`src/rtl/stream_rev_pkg.sv`:
```
// Shared types for the streaming reorder stage: per-beat permutation modes and skid-buffer occupancy states.
// No logic; imported by the permutation core, the pipeline top and anything that decodes modes.
// Backpressure: not applicable.
package stream_rev_pkg;

    typedef enum logic [1:0] {
        PASS       = 2'd0,
        BITREV     = 2'd1,
        SLICEREV   = 2'd2,
        INSLICEREV = 2'd3
    } rev_mode_e;

    typedef enum logic [1:0] {
        EMPTY = 2'd0,
        HALF  = 2'd1,
        FULL  = 2'd2
    } buf_state_e;

endpackage

```
`src/rtl/stream_rev_perm.sv`:
```
// Combinational word permutation: pass, full bit-reverse, slice-reverse or bit-reverse inside each slice.
// Latency: zero cycles, purely combinational.
// Backpressure: none, the caller owns all flow control.
module stream_rev_perm
    import stream_rev_pkg::*;
#(
    parameter int WIDTH = 32,
    parameter int SLICE = 8
) (
    input  logic [1:0]       mode,
    input  logic [WIDTH-1:0] data,
    output logic [WIDTH-1:0] perm
);

    localparam int NSLICE = WIDTH / SLICE;

    if (WIDTH < 2 || SLICE < 1 || (WIDTH % SLICE) != 0) begin : g_bad_cfg
        $error("stream_rev_perm: WIDTH=%0d must be >= 2 and a multiple of SLICE=%0d", WIDTH, SLICE);
    end

    logic [WIDTH-1:0] full_rev;
    logic [WIDTH-1:0] slice_rev;
    logic [WIDTH-1:0] inslice_rev;

    assign full_rev  = {<<{data}};
    assign slice_rev = {<<SLICE{data}};

    for (genvar k = 0; k < NSLICE; k++) begin : g_slice
        assign inslice_rev[k*SLICE +: SLICE] = {<<{data[k*SLICE +: SLICE]}};
    end

    // An unknown mode propagates X to the data so a bad driver is visible downstream.
    always_comb begin
        perm = 'x;
        case (mode)
            PASS:       perm = data;
            BITREV:     perm = full_rev;
            SLICEREV:   perm = slice_rev;
            INSLICEREV: perm = inslice_rev;
            default:    perm = 'x;
        endcase
    end

endmodule

```
`src/rtl/stream_rev_pipe.sv`:
```
// Registered reorder stage with a 2-entry skid buffer; optional out_parity under STREAM_REV_PARITY_EN.
// Latency: one cycle from accept to out_valid when empty; one beat per cycle sustained.
// Backpressure: registered in_ready drops only when both entries are held; output holds while stalled.
module stream_rev_pipe
    import stream_rev_pkg::*;
#(
    parameter int WIDTH = 32,
    parameter int SLICE = 8
) (
    input  logic             clk,
    input  logic             rst_n,
    input  logic             in_valid,
    output logic             in_ready,
    input  logic [WIDTH-1:0] in_data,
    input  logic [1:0]       in_mode,
    output logic             out_valid,
    input  logic             out_ready,
    output logic [WIDTH-1:0] out_data
`ifdef STREAM_REV_PARITY_EN
    ,
    output logic             out_parity
`endif
);

    buf_state_e       state_q;
    buf_state_e       state_d;
    logic [WIDTH-1:0] perm_dat;
    logic [WIDTH-1:0] skid_dat;
    logic             acc;
    logic             xfer;
    logic             load_head;
    logic             head_from_skid;
    logic             load_skid;

    stream_rev_perm #(
        .WIDTH (WIDTH),
        .SLICE (SLICE)
    ) u_perm (
        .mode (in_mode),
        .data (in_data),
        .perm (perm_dat)
    );

    assign acc       = in_valid && in_ready;
    assign xfer      = out_valid && out_ready;
    assign out_valid = (state_q != EMPTY);

    // out_data is the head entry; skid_dat only holds the younger beat while FULL.
    always_comb begin
        state_d        = state_q;
        load_head      = 1'b0;
        head_from_skid = 1'b0;
        load_skid      = 1'b0;
        case (state_q)
            EMPTY: begin
                if (acc) begin
                    state_d   = HALF;
                    load_head = 1'b1;
                end
            end
            HALF: begin
                if (acc && xfer) begin
                    load_head = 1'b1;
                end else if (acc) begin
                    state_d   = FULL;
                    load_skid = 1'b1;
                end else if (xfer) begin
                    state_d = EMPTY;
                end
            end
            FULL: begin
                if (xfer) begin
                    state_d        = HALF;
                    head_from_skid = 1'b1;
                end
            end
            default: state_d = EMPTY;
        endcase
    end

    always_ff @(posedge clk) begin
        if (!rst_n) begin
            state_q  <= EMPTY;
            in_ready <= 1'b0;
            out_data <= '0;
            skid_dat <= '0;
        end else begin
            state_q  <= state_d;
            in_ready <= (state_d != FULL);
            if (load_head) begin
                out_data <= perm_dat;
            end else if (head_from_skid) begin
                out_data <= skid_dat;
            end
            if (load_skid) begin
                skid_dat <= perm_dat;
            end
        end
    end

`ifdef STREAM_REV_PARITY_EN
    logic skid_par;

    always_ff @(posedge clk) begin
        if (!rst_n) begin
            out_parity <= 1'b0;
            skid_par   <= 1'b0;
        end else begin
            if (load_head) begin
                out_parity <= ^perm_dat;
            end else if (head_from_skid) begin
                out_parity <= skid_par;
            end
            if (load_skid) begin
                skid_par <= ^perm_dat;
            end
        end
    end
`endif

endmodule
```
`config.mk`:
```
export PLATFORM = asap7
export DESIGN_NAME = stream_rev_pipe
export DESIGN_NICKNAME = d
export VERILOG_FILES = /design/src/rtl/stream_rev_pkg.sv /design/src/rtl/stream_rev_perm.sv /design/src/rtl/stream_rev_pipe.sv
export SDC_FILE = /design/constraint.sdc
export NUM_CORES = 1
export LEC_CHECK = 0
export BUFFER_PORTS_ARGS = -buffer_cell BUFx3_ASAP7_75t_R
export CAP_MARGIN = 5
export CELL_PAD_IN_SITES_DETAIL_PLACEMENT = 0
export CELL_PAD_IN_SITES_GLOBAL_PLACEMENT = 1
export CORE_UTILIZATION = 48
export CORNER = TC
export CTS_BUF_LIST = BUFx8_ASAP7_75t_R BUFx16f_ASAP7_75t_R
export CTS_CLUSTER_SIZE = 30
export DETAILED_ROUTE_END_ITERATION = 8
export MAX_ROUTING_LAYER = M5
export PLACE_DENSITY = 0.93
export RECOVER_POWER = 50
export REMOVE_ABC_BUFFERS = 1
export SLEW_MARGIN = 5
export SYNTH_ARGS = -nofsm -noshare
export SYNTH_HDL_FRONTEND = slang
export SYNTH_SLANG_ARGS = --single-unit
```
`constraint.sdc`:
```
# times in ps, capacitances in fF
create_clock -name clk -period 440 [get_ports clk]
set_clock_uncertainty 10 [all_clocks]
set_input_delay 22 -clock clk [delete_from_list [all_inputs] [get_ports clk]]
set_output_delay 22 -clock clk [all_outputs]
set_load 2 [all_outputs]
```
---- Yosys cells after proc, flatten, opt, wreduce, memory -nomap -nowiden ----
Index checks and enable logic that the tools add are counted.
storage, ports and cells
  bits in registers ....................... 67
  output and inout port bits .............. 34
cells by class
  equality and inequality tests ........... 6
  muxes and demuxes ....................... 16
  reduce and logical (&&, ||, !) cells .... 7
operators with widths
  operator                                                         number
  32-bit case mux with 4 select lines                              1
  32-bit 2-to-1 mux                                                2
  2-bit 2-to-1 mux                                                 5
  2-bit == test, second input constant                             3
  1-bit 2-to-1 mux                                                 6
  2-bit case mux with 3 select lines                               1
  2-bit by 1-bit == test with 1-bit output, second input constant  2
  2-bit zero test                                                  2
  2-bit nonzero test                                               2
  1-bit logical AND                                                3
  2-bit inequality test, second input constant                     1
  1-bit case mux with 2 select lines                               1

---- Longest topological paths before layout ----
Gate-level depths: netlist of run 1.
  word-level depth ........................ 7
  depth in mapped cells ................... 6
  depth with buffers taken out ............ 4

---- By module ----
From an unflattened synthesis of run 1, not the netlist that was laid out.
second synthesis, totals
  cell total of the unflattened synthesis .. 483
  area, all modules ....................... 59.618 um2
by module, submodules not included
  module           times used  cells an instance  area an instance (um2)  seq. area each (um2)
  stream_rev_pipe  1           305                41.261                  19.537
  stream_rev_perm  1           178                18.356                  0.000

---- Worst setup path after synthesis of run 1 ----
Ideal clock, no wire load.
  path type ............................... reg-to-reg
  start ................................... reg state_q[0]
  end ..................................... reg skid_dat[30]
  arrival time ............................ 240.8 ps
  slack ................................... 181.6 ps
  cell stages (with the launch flop) ...... 6
  path buffers ............................ 1
  path through ............................ DFFHQNx1 -> OR2x2 -> OR4x2 -> NAND2x2 -> BUFx12f -> OAI22x1
between the ends
  longest elaborated chain between the ends .. 5
  elaborated cells between the ends (all ways) .. 6
RTL lines
  what                      line                   source
  start: declaration        stream_rev_pipe.sv:25  buf_state_e state_q;
  start signal: assignment  stream_rev_pipe.sv:88  state_q <= state_d;
  2-bit nonzero test        stream_rev_pipe.sv:46  assign out_valid = (state_q != EMPTY);
  1-bit logical AND         stream_rev_pipe.sv:45  assign xfer = out_valid && out_ready;
  1-bit logical AND         stream_rev_pipe.sv:62  if (acc && xfer) begin
  1-bit 2-to-1 mux          stream_rev_pipe.sv:62
  1-bit 2-to-1 mux (*)      stream_rev_pipe.sv:54  case (state_q)
  end signal: assignment    stream_rev_pipe.sv:96  skid_dat <= perm_dat;
  end: declaration          stream_rev_pipe.sv:28  logic [WIDTH-1:0] skid_dat;
Mark *: on every way between the ends. The rest lies on a longest branch, timed or not.
A chain may end at the register's enable or synchronous reset.

---- Worst setup path in the final report of run 1 ----
  start ................................... reg state_q[0]
  end ..................................... reg skid_dat[19]
Same word-level chain as after synthesis.

==> impl_summary.md, run 1 <==
Setup path
Broken down by cell family, the worst path's largest delay share belongs to simple AND/OR/NAND/NOR gates. The path length in cells of the critical path is 4. Counting cells, the worst reg-to-reg path comes to 4. Data on the critical path arrives at its endpoint at 349 ps. The required time at the endpoint of the critical path is 473 ps. The cell with the largest stage delay on the worst path is NAND2x2_ASAP7_75t_R. The biggest cell delay along the critical path is 93 ps. Together, buffers and inverters on the worst path number 0. The startpoint type of the worst setup path is a register. The worst setup path is captured at a register. The critical path start-end classification is reg2reg. Traced cell by cell, the critical path runs through OR2x2, OR4x1, NAND2x2, OAI22x1. Of all nets on the critical path, the largest fanout is 28.

STA
For the pin with the worst max-slew slack, the measured transition is 240.0 ps. The worst pin sits at a relative slew slack of 0.2500. The count of final hold-check violations is 0. Setup repair after global routing left no endpoint under its margin. The period utilization is 0.7181.

The achievable frequency is 3.165 GHz. The number of max-slew violations in the final report was 0. The worst path needs 315.9 ps of the cycle, external delays included. The total negative slack for setup checks is 0 ps. Setup violations remaining at the end of the flow were counted as 0.

GRT
The first global-routing pass estimated 1683 um of wire. In the global route stage, overall resource usage came out at 0.1029. Entering global routing, the biggest net connects 81 pins. The residual overflow from global routing is 0.

The number of global-route vias before repair is 3757.

Logic synthesis
The number of warning messages in the yosys log is 1. Averaged over all synthesized cells, the footprint is 0.1266 um2. The share of synthesized area in the top cell type comes to 0.3597. After synthesis the netlist holds a flip-flop and latch count of 67. The cell type with the largest total area after synthesis is DFFHQNx1_ASAP7_75t_R. The number of library cell types mapped by synthesis is 25. The post-synthesis sequential area ratio is 0.3597. After synthesis the cells add up to 54.31 um2. By area the synthesized netlist is led by DFFHQNx1_ASAP7_75t_R 36%, AO21x1_ASAP7_75t_R 8.9%, AOI221x1_ASAP7_75t_R 7.9%, NAND2x1_ASAP7_75t_R 7.7%, OAI22x1_ASAP7_75t_R 7.5%. In the synthesized netlist, the number of instances is 429.

Clock tree
The maximum level of the CTS H-tree is 3. The clock-pin slew on the worst setup and hold paths is 17 ps. At the later pin of the worst-skew pair, clock insertion delay measures 53 ps. The tree is rooted in a BUFx8_ASAP7_75t_R. CTS saw 67 sinks. The count of instances resized after the clock tree is built is 0. TritonCTS built the clock tree.

Counting along the longest clock path gives a buffer depth of 2. In this run, CTS created clock tree buffers numbering 9.

Drt
The detailed router placed 4008 vias in this run. After detailed routing, the total wire length is 1024 um. The final routed DRC violation total is 0.

The detail-routed net length per standard cell is 1.806 um. Using the TritonRoute via totals, the vias-per-cell ratio works out to 7.069. Before antenna repair, the detailed router went through 4 iterations.

The first-iteration detailed-routing DRC count is 72. In this run the remaining antenna-violating nets after routing total 0.

Place
The count of input and output buffers is 71. After detailed placement, the total cell area comes to 60.17 um2. The total half-perimeter wirelength after legalization and detailed placement is 720.1 um. The final RePlAce weighted congestion is 0.5665.

Die
The floorplan step defined a die boundary enclosing 159.7 um2. For this configuration, the core starts out at a cell density of 0.4873. The count of standard-cell rows is 39.

The core region is 111.5 um2. The I/O pin total is 72. The horizontal die dimension is 12.64 um.

In this run the vertical extent of the chip is 12.64 um.

Power and ir drop
For this design the static power due to leakage is 50.48 nW. Across the VDD grid, the largest voltage drop is 0.002546 V. The internal cell power is 0.3222 mW. The part of the total power dissipated in the clock network is 0.372. The power density over cell area is 7196 mW/mm2. The relative contribution of combinational cells to total power is 0.191.

The switching share of power is 0.2837. Of the total power, registers draw 0.438. The net switching power of the design is 0.1276 mW.

Final layout
The post-layout utilization of the core is 0.5610. After routing the design area is 62.52 um2. The number of antenna diodes in the final layout is 0. The final layout contains 522 nets. Leaving out fill and tap cells, the most frequent cell in the layout is INVx1_ASAP7_75t_R. After filler insertion, the fill cell instance count of the layout stands at 623. The share of final-layout standard cells stronger than drive strength 1 is 0.3108. The synthesis-to-finish area growth is 15.12%. The library cells used most frequently in the layout, excluding fill and tap cells, are 74 x INVx1_ASAP7_75t_R, 67 x DFFHQNx1_ASAP7_75t_R, 55 x AO21x1_ASAP7_75t_R.

Min path
The path type of the worst min-delay path is in2reg. The worst hold path was traced through 3 stages.

Job
Max-cap violations in this run came to 0.

Outcome
The flow ran to the end, and the final reports show no timing, DRC or antenna violations.
[metrics by stage]
stage	cells	hold slack (ps)	total power [mW]	setup slack [ps]
after floorplan	395	8.868	0.2586	117.9
after global placement	548	30.64	0.2903	142.4
after detailed placement	548	30.74	0.2911	136.6
after CTS	567	3.677	0.4538	130.7
after global routing	567	3.771	0.4602	113.8
final	567	4.102	0.4499	124.1
[power by group through the flow]
stage	registers, mW	logic [mW]	clock network, mW
finish	0.197	0.0858	0.167
global route	0.197	0.0904	0.172
CTS	0.197	0.0889	0.168
detailed placement	0.203	0.0881	0
global placement	0.203	0.0872	0
floorplan	0.202	0.0566	0
[kinds of logic (layout without fill, tap and decap cells)]
family / count (synthesis) / count (layout) / synth area share
flops: 67 / 67 / 0.3597
buf+inv: 108 / 168 / 0.1144
simple gates: 77 / 77 / 0.1291
compound gates: 177 / 177 / 0.3968
[synth_stat cells (all sizes together)]
cell type	count
OR2	2
DFFHQN	67
NOR2	2
NOR3	1
INV	74
OR4	3
AO21	55
NAND2	50
AO221	4
OR3	1
AOI221	21
AO32	7
OAI22	28
AND4	2
AOI21	12
OA211	32
AND2	4
OA21	18
BUF	34
AND3	12
[registers in the layout, indices dropped and copies added (netlist names)]
register / count
state_q: 2
out_data: 32
skid_dat: 32
in_ready: 1
[routing by layer]
layer / routed length [um] / share of wire / global-route usage / vias to the layer above
M1: - / - / - / 1617
M2: 411 / 0.40 / 0.1812 / 2146
M3: 507 / 0.50 / 0.1584 / 196
M4: 68 / 0.066 / 0.01727 / 49
M5: 37 / 0.036 / 0.02803 / 0
M6: 0 / 0 / - / 0
M7: 0 / 0 / - / -
[worst min-delay path, cell delays in order]
cell,delay [ps]
BUFx2_ASAP7_75t_R,15
BUFx3_ASAP7_75t_R,20
OA21x2_ASAP7_75t_R,24
[worst paths after layout]
path,start,end,slack [ps]
max,state_q[0],skid_dat[19],124
min,out_ready,in_ready,4
max reg2reg,state_q[0],skid_dat[19],124
min reg2reg,skid_dat[16],skid_dat[16],42
[repair_timing]
item / CTS / global route
setup buffers: 0 / 0
endpoints found under the hold margin: 2 / 0
hold buffers: 3 / 0
[area by class of cell]
type                       instances  area (um2)  area share
timing repair buffer              78       6.284      0.1005
sequential                        67       19.54      0.3125
inverter                          74       3.237     0.05177
clock inverter                     6      0.7436     0.01189
multi-input combinational        254       28.55      0.4566
tap                               78       2.274     0.03638
clock buffer                      10       1.895     0.03032
Note: power is estimated with default switching activity, not from simulation.
==> inputs of run 2 (changes only) <==
--- a/config.mk
+++ b/config.mk
@@ -9,13 +9,13 @@
 export CAP_MARGIN = 5
 export CELL_PAD_IN_SITES_DETAIL_PLACEMENT = 0
 export CELL_PAD_IN_SITES_GLOBAL_PLACEMENT = 1
-export CORE_UTILIZATION = 48
+export CORE_UTILIZATION = 45
 export CORNER = TC
 export CTS_BUF_LIST = BUFx8_ASAP7_75t_R BUFx16f_ASAP7_75t_R
 export CTS_CLUSTER_SIZE = 30
 export DETAILED_ROUTE_END_ITERATION = 8
 export MAX_ROUTING_LAYER = M5
-export PLACE_DENSITY = 0.93
+export PLACE_DENSITY = 0.88
 export RECOVER_POWER = 50
 export REMOVE_ABC_BUFFERS = 1
 export SLEW_MARGIN = 5
==> constraint.sdc (replaced) <==
# times in ps, capacitances in fF
create_clock -name clk -period 320 [get_ports clk]
set_clock_uncertainty 10 [all_clocks]
set_input_delay 16 -clock clk [delete_from_list [all_inputs] [get_ports clk]]
set_output_delay 16 -clock clk [all_outputs]
set_load 2 [all_outputs]
==> impl_summary.md, run 2 (synthesis gave the netlist of run 1 again) <==
Die
The floorplan die area is 168.6 um2. After floorplanning, the core was sized to cover 117.8 um2. The floorplan has 40 rows. The initial cell density of the core is 0.4610. The die is 12.99 um tall. The die is 12.99 um wide. 72 I/O pins were placed.

Setup path
The worst setup path is captured at a register. The largest fanout on the critical path is 21. The startpoint type of the worst setup path is a register. The critical path goes through NAND2x1, OR2x2, AND2x2, AOI221x1. The cell with the largest stage delay on the worst path is AND2x2_ASAP7_75t_R. The required time at the endpoint of the critical path is 351 ps. The critical path start-end classification is reg2reg. The startpoint of the most critical register-to-register path is state_q[0]. For the worst setup path, the data arrival time is 327 ps. The number of cells on the worst reg-to-reg path is 4. The end of the worst register-to-register path is out_data[28]. Across all register-to-register paths, the minimum setup slack is 24 ps. The biggest cell delay along the critical path is 73 ps.

GRT
In the global route stage, overall resource usage came out at 0.1012. The number of global-route vias before repair is 3821. For this run the aggregate overflow at the end of global routing stands at 0. The first-pass GRT wire length is 1709 um. The maximum number of pins on one net before global-route repair is 38.

STA
Headroom to the max-slew limit came out at 0.4447. For the pin with the worst max-slew slack, the measured transition is 177.7 ps. The post-layout minimum cycle time is 295.9 ps.

The achievable frequency is 3.379 GHz. The worst hold slack after final layout is 2.872 ps. Setup violations remaining at the end of the flow were counted as 0. The count of final hold-check violations was 0.

The total negative slack for setup checks is 0 ps. Setup repair after global routing left no endpoint under its margin. The period utilization is 0.9248.

The number of max-slew violations in the final report is 0.

Clock tree
For this design, the sink count on the clock tree is 67. The clock tree from TritonCTS is done. Clock-pin slew was measured on the worst setup and hold paths at 13 ps. Hold repair after CTS inserted 3 buffers. The buffer type at the clock tree root is BUFx8_ASAP7_75t_R. The maximum level of the CTS H-tree is 3. The clock reaches the later pin of the worst-skew pair after 52 ps. The maximum buffer depth of the clock tree is 2.

Buffers added to address setup during post-CTS repair amount to 0. The TritonCTS buffer count is 9. The number of gates resized after CTS was 0.

Final layout
The storage element area is 19.54 um2. The final layout net count is 528. In the final layout, the multi-input gates occupy 28.55 um2.

The number of antenna diodes in the final layout is 0. The synthesis-to-finish area growth is 15.68%. At the end of the flow the core is filled with cells to 0.5333. The top cell types in the final layout, fill and taps aside, are 76 x INVx1_ASAP7_75t_R, 67 x DFFHQNx1_ASAP7_75t_R, 55 x AO21x1_ASAP7_75t_R. The largest registers in the layout are out_data: 32 flops, skid_dat: 32 flops, state_q: 2 flops. The leading cell type in the layout, fill and taps excluded is INVx1_ASAP7_75t_R. The share of final-layout standard cells stronger than drive strength 1 is 0.3138. After filler insertion, the fill cell instance count of the layout stands at 639.

Min path
The startpoint of the most critical hold path is out_ready. The worst min-delay path endpoint is state_q[1]. The min-delay analysis places its worst path in the category in2reg. The hold-critical path depth is 4.

Drt
The detail-routed net length per standard cell is 1.852 um. After detailed routing, the number of vias per cell comes to 7.059. Across all layers, the routed design uses 4052 vias.

The first TritonRoute pass finished after 4 iterations. In the routed design, unresolved DRC markers number 0. The routed design has 1063 um of wire. The post-route antenna net violation count is 0. After the first detailed-routing iteration, the DRC count stood at 70.

Place
The final RePlAce weighted congestion is 0.5664. The wire-length estimate of the detail-placed layout is 771.1 um. The count of input and output buffers is 71.

Power and ir drop
IR analysis of the VDD net gives a maximum drop of 0.004073 V. The power density over cell area is 9508 mW/mm2. The leakage dissipation is 50.96 nW.

Outcome
The run finished with clean final reports.

Job
The number of max-cap violations is 0.
==> run 2: worst max-delay path, delay by kind of cell, from the launching register on <==
family | cells | cell delay [ps]
flops | 1 | 72
simple gates | 3 | 153
compound gates | 1 | 36
==> run 2: how the worst max path moves through the flow <==
| stage | start | endpoint | slack (ps) |
|---|---|---|---|
| finish | state_q[0] | out_data[28] | 24 |
| global route | state_q[0] | out_data[16] | 21 |
| CTS | state_q[0] | out_data[16] | 34 |
| detailed placement | state_q[0] | out_data[16] | 40 |
| global placement | state_q[0] | out_data[15] | 47 |
| floorplan | state_q[0] | out_data[18] | -2 |
==> run 2: power by group <==
group | internal [mW] | switching (mW)
Combinational | 0.0556 | 0.0651
Clock | 0.119 | 0.0856
Sequential | 0.264 | 0.00787
==> run 2: metrics by stage <==
stage,area (um2),worst slack [ps],power (mW),cells
global route,62.83,21.40,0.6132,574
detailed placement,60.99,39.50,0.4036,556
CTS,63.35,33.65,0.6035,574
finish,62.83,24.07,0.5973,574
global placement,60.99,47.41,0.4024,556
floorplan,51.34,-2.085,0.3555,395
==> run 2: final cells by class <==
cell class,instances,share of cell area
multi-input cells,254,0.4544
clock inverters,4,0.003481
inverters,74,0.05152
repair buffers,84,0.1119
clock buffers,11,0.03063
flip-flops and latches,67,0.3110
well taps,80,0.03713
==> run 2: metal layers <==
| metal | vias to the layer above | wire length [um] | global-route usage |
|---|---|---|---|
| M1 | 1628 | - | - |
| M7 | - | 0 | - |
| M5 | 0 | 36 | 0.02570 |
| M4 | 42 | 76 | 0.01986 |
| M3 | 182 | 500 | 0.1524 |
| M6 | 0 | 0 | - |
| M2 | 2200 | 449 | 0.1810 |
==> inputs of run 3 (changes only) <==
--- a/config.mk
+++ b/config.mk
@@ -7,9 +7,7 @@
 export LEC_CHECK = 0
 export BUFFER_PORTS_ARGS = -buffer_cell BUFx3_ASAP7_75t_R
 export CAP_MARGIN = 5
-export CELL_PAD_IN_SITES_DETAIL_PLACEMENT = 0
-export CELL_PAD_IN_SITES_GLOBAL_PLACEMENT = 1
-export CORE_UTILIZATION = 45
+export CORE_UTILIZATION = 57
 export CORNER = TC
 export CTS_BUF_LIST = BUFx8_ASAP7_75t_R BUFx16f_ASAP7_75t_R
 export CTS_CLUSTER_SIZE = 30
==> impl_summary.md, run 3 (synthesis gave the netlist of run 1 again) <==
STA
Summed over all failing endpoints, the final setup total negative slack is 0 ps. The measured slew at the worst slew-check pin is 199.5 ps. The worst pin sits at a relative slew slack of 0.3764. The count of final hold-check violations is 0. Setup violations remaining at the end of the flow were counted as 0. Setup repair after global routing left no endpoint under its margin.

The worst-case setup margin in the final layout is 26.68 ps. The number of max-slew violations in the final report is 0. Derived from the worst setup path, the maximum achievable clock frequency is 3.409 GHz. The period utilization is 0.9166. The post-layout minimum cycle time is 293.3 ps.

Setup path
The critical path capture point type is a register. Counting cells, the worst reg-to-reg path comes to 4. The signal on the critical path passes through NAND2x1, OR2x2, AND2x2, AOI221x1. The required time at the endpoint of the critical path is 354 ps. The startpoint type of the worst setup path is a register. The critical path is of the reg2reg type. On the worst path, the slowest cell contributes a delay of 75 ps. The cell with the largest stage delay on the worst path is AND2x2_ASAP7_75t_R.

The worst register-to-register path begins at state_q[0]. Along the worst path, the maximum fanout reaches 21. The critical path startpoint is state_q[0]. The endpoint arrival time on the critical path is 327 ps.

Power and ir drop
The overall power is 0.6554 mW. The maximum resistive drop on vdd is 0.006462 V. The analysis attributes to cell leakage a power of 52.11 nW. In this run the power density over the cells is 10360 mW/mm2.

Final layout
The synthesis-to-finish area growth is 16.46%. The finished cells cover 63.25 um2. The number of antenna repair diodes is 0. The final layout net count is 529. Measured on the finished design, the core utilization comes to 0.6886. The library cells used most frequently in the layout, excluding fill and tap cells, are 74 x INVx1_ASAP7_75t_R, 67 x DFFHQNx1_ASAP7_75t_R, 55 x AO21x1_ASAP7_75t_R. In the final layout, the registers with the most flip-flops are out_data: 32 flops, skid_dat: 32 flops, state_q: 2 flops.

The share of final-layout standard cells stronger than drive strength 1 is 0.3206. The leading cell type in the layout, fill and taps excluded is INVx1_ASAP7_75t_R.

Place
Prior to clock tree synthesis, the placed netlist has a worst setup slack of 42.08 ps. The final RePlAce weighted congestion is 0.5845. Once detailed placement completed, the half-perimeter wirelength came to 755.9 um. Buffers placed on the I/O ports in this run total 71. The placed instances occupy a cell area of 60.73 um2.

Clock tree
The number of hold buffers added after CTS was 3. The clock-pin slew on the worst setup and hold paths is 16 ps. The sink count of the clock tree is 67. Buffers added to address setup during post-CTS repair amount to 0. The TritonCTS buffer count is 9. The count of instances resized after the clock tree is built is 0. The maximum level of the CTS H-tree is 3. TritonCTS built the clock tree. For the worst-skew pair, the clock arrives at the later sink with an insertion delay of 54 ps. No sink is reached through more buffers than the 2 on the longest clock path. The buffer type at the clock tree root is BUFx8_ASAP7_75t_R.

GRT
After global routing, the most crowded layer is M2. Across every metal layer, demand over resource in global routing totals 0.1259. The first-pass GRT wire length is 1767 um. In the global route stage, M4 resource usage came out at 0.03128. Entering global routing, the biggest net connects 33 pins.

For this run the aggregate overflow at the end of global routing stands at 0. The M3 routing resource usage after global routing is 0.1900. The global routing usage on M2 is 0.2209. The number of global-route vias before repair is 3952.

Min path
The worst hold path begins at out_ready. The path type of the worst min-delay path is in2reg. The hold-critical path depth is 4.

Die
The floorplan has 35 rows. The die is 11.76 um tall. The die covers 138.3 um2. The total area inside the core boundary comes to 91.85 um2. The horizontal die dimension is 11.76 um. The I/O pin total is 72.

The initial utilization of the core area, before any placement, comes to 0.5913.

Drt
In this run the remaining antenna-violating nets after routing total 0. In the routed design, unresolved DRC markers number 0. The total number of vias is 4163. The first-pass iteration count of the detailed router is 4. The first-iteration detailed-routing DRC count is 52. After detailed routing, the number of vias per cell comes to 7.355. After detailed routing, the average wire length per cell comes to 1.892 um. The wire length after detailed routing is 1071 um.

Outcome
The run finished with clean final reports.

Job
Across the run, the number of max-cap violations was 0.
run 3: critical path, delay by kind of cell, from the launching register on:
family	cells	cell delay (ps)
flops	1	73
compound gates	1	36
simple gates	3	153
run 3: routing by layer:
metal | routed length, um | part of all wire
M2 | 402 | 0.38
M3 | 523 | 0.49
M4 | 111 | 0.10
M5 | 33 | 0.031
M6 | 0 | 0
M7 | 0 | 0
run 3: where the power goes:
| part | switching (mW) | total [mW] | internal, mW |
|---|---|---|---|
| registers | 0.00791 | 0.271 | 0.263 |
| logic | 0.0657 | 0.121 | 0.0557 |
| clock network | 0.0997 | 0.263 | 0.163 |
| total | 0.173 | 0.655 | 0.482 |
run 3: final timing paths:
kind | endpoint | slack, ps
worst max-delay path | out_data[9] | 27
worst min-delay path | state_q[1] | 1
worst max register to register | out_data[9] | 27
worst min register to register | skid_dat[22] | 42
run 3: cell type report:
class,instances,area [um2]
clock buffers,13,2.566
clock inverters,3,0.2624
fillers,475,28.61
inverters,74,3.237
multi-input cells,254,28.55
flip-flops and latches,67,19.54
well taps,70,2.041
repair buffers,85,7.057
run 3: per-stage QoR:
stage | hold slack [ps] | instances
2_1_floorplan | 2.868 | 395
3_3_place_gp | 23.54 | 547
3_5_place_dp | 25.31 | 547
4_1_cts | 0.5428 | 566
5_1_grt | 0.7797 | 566
6_report | 1.208 | 566
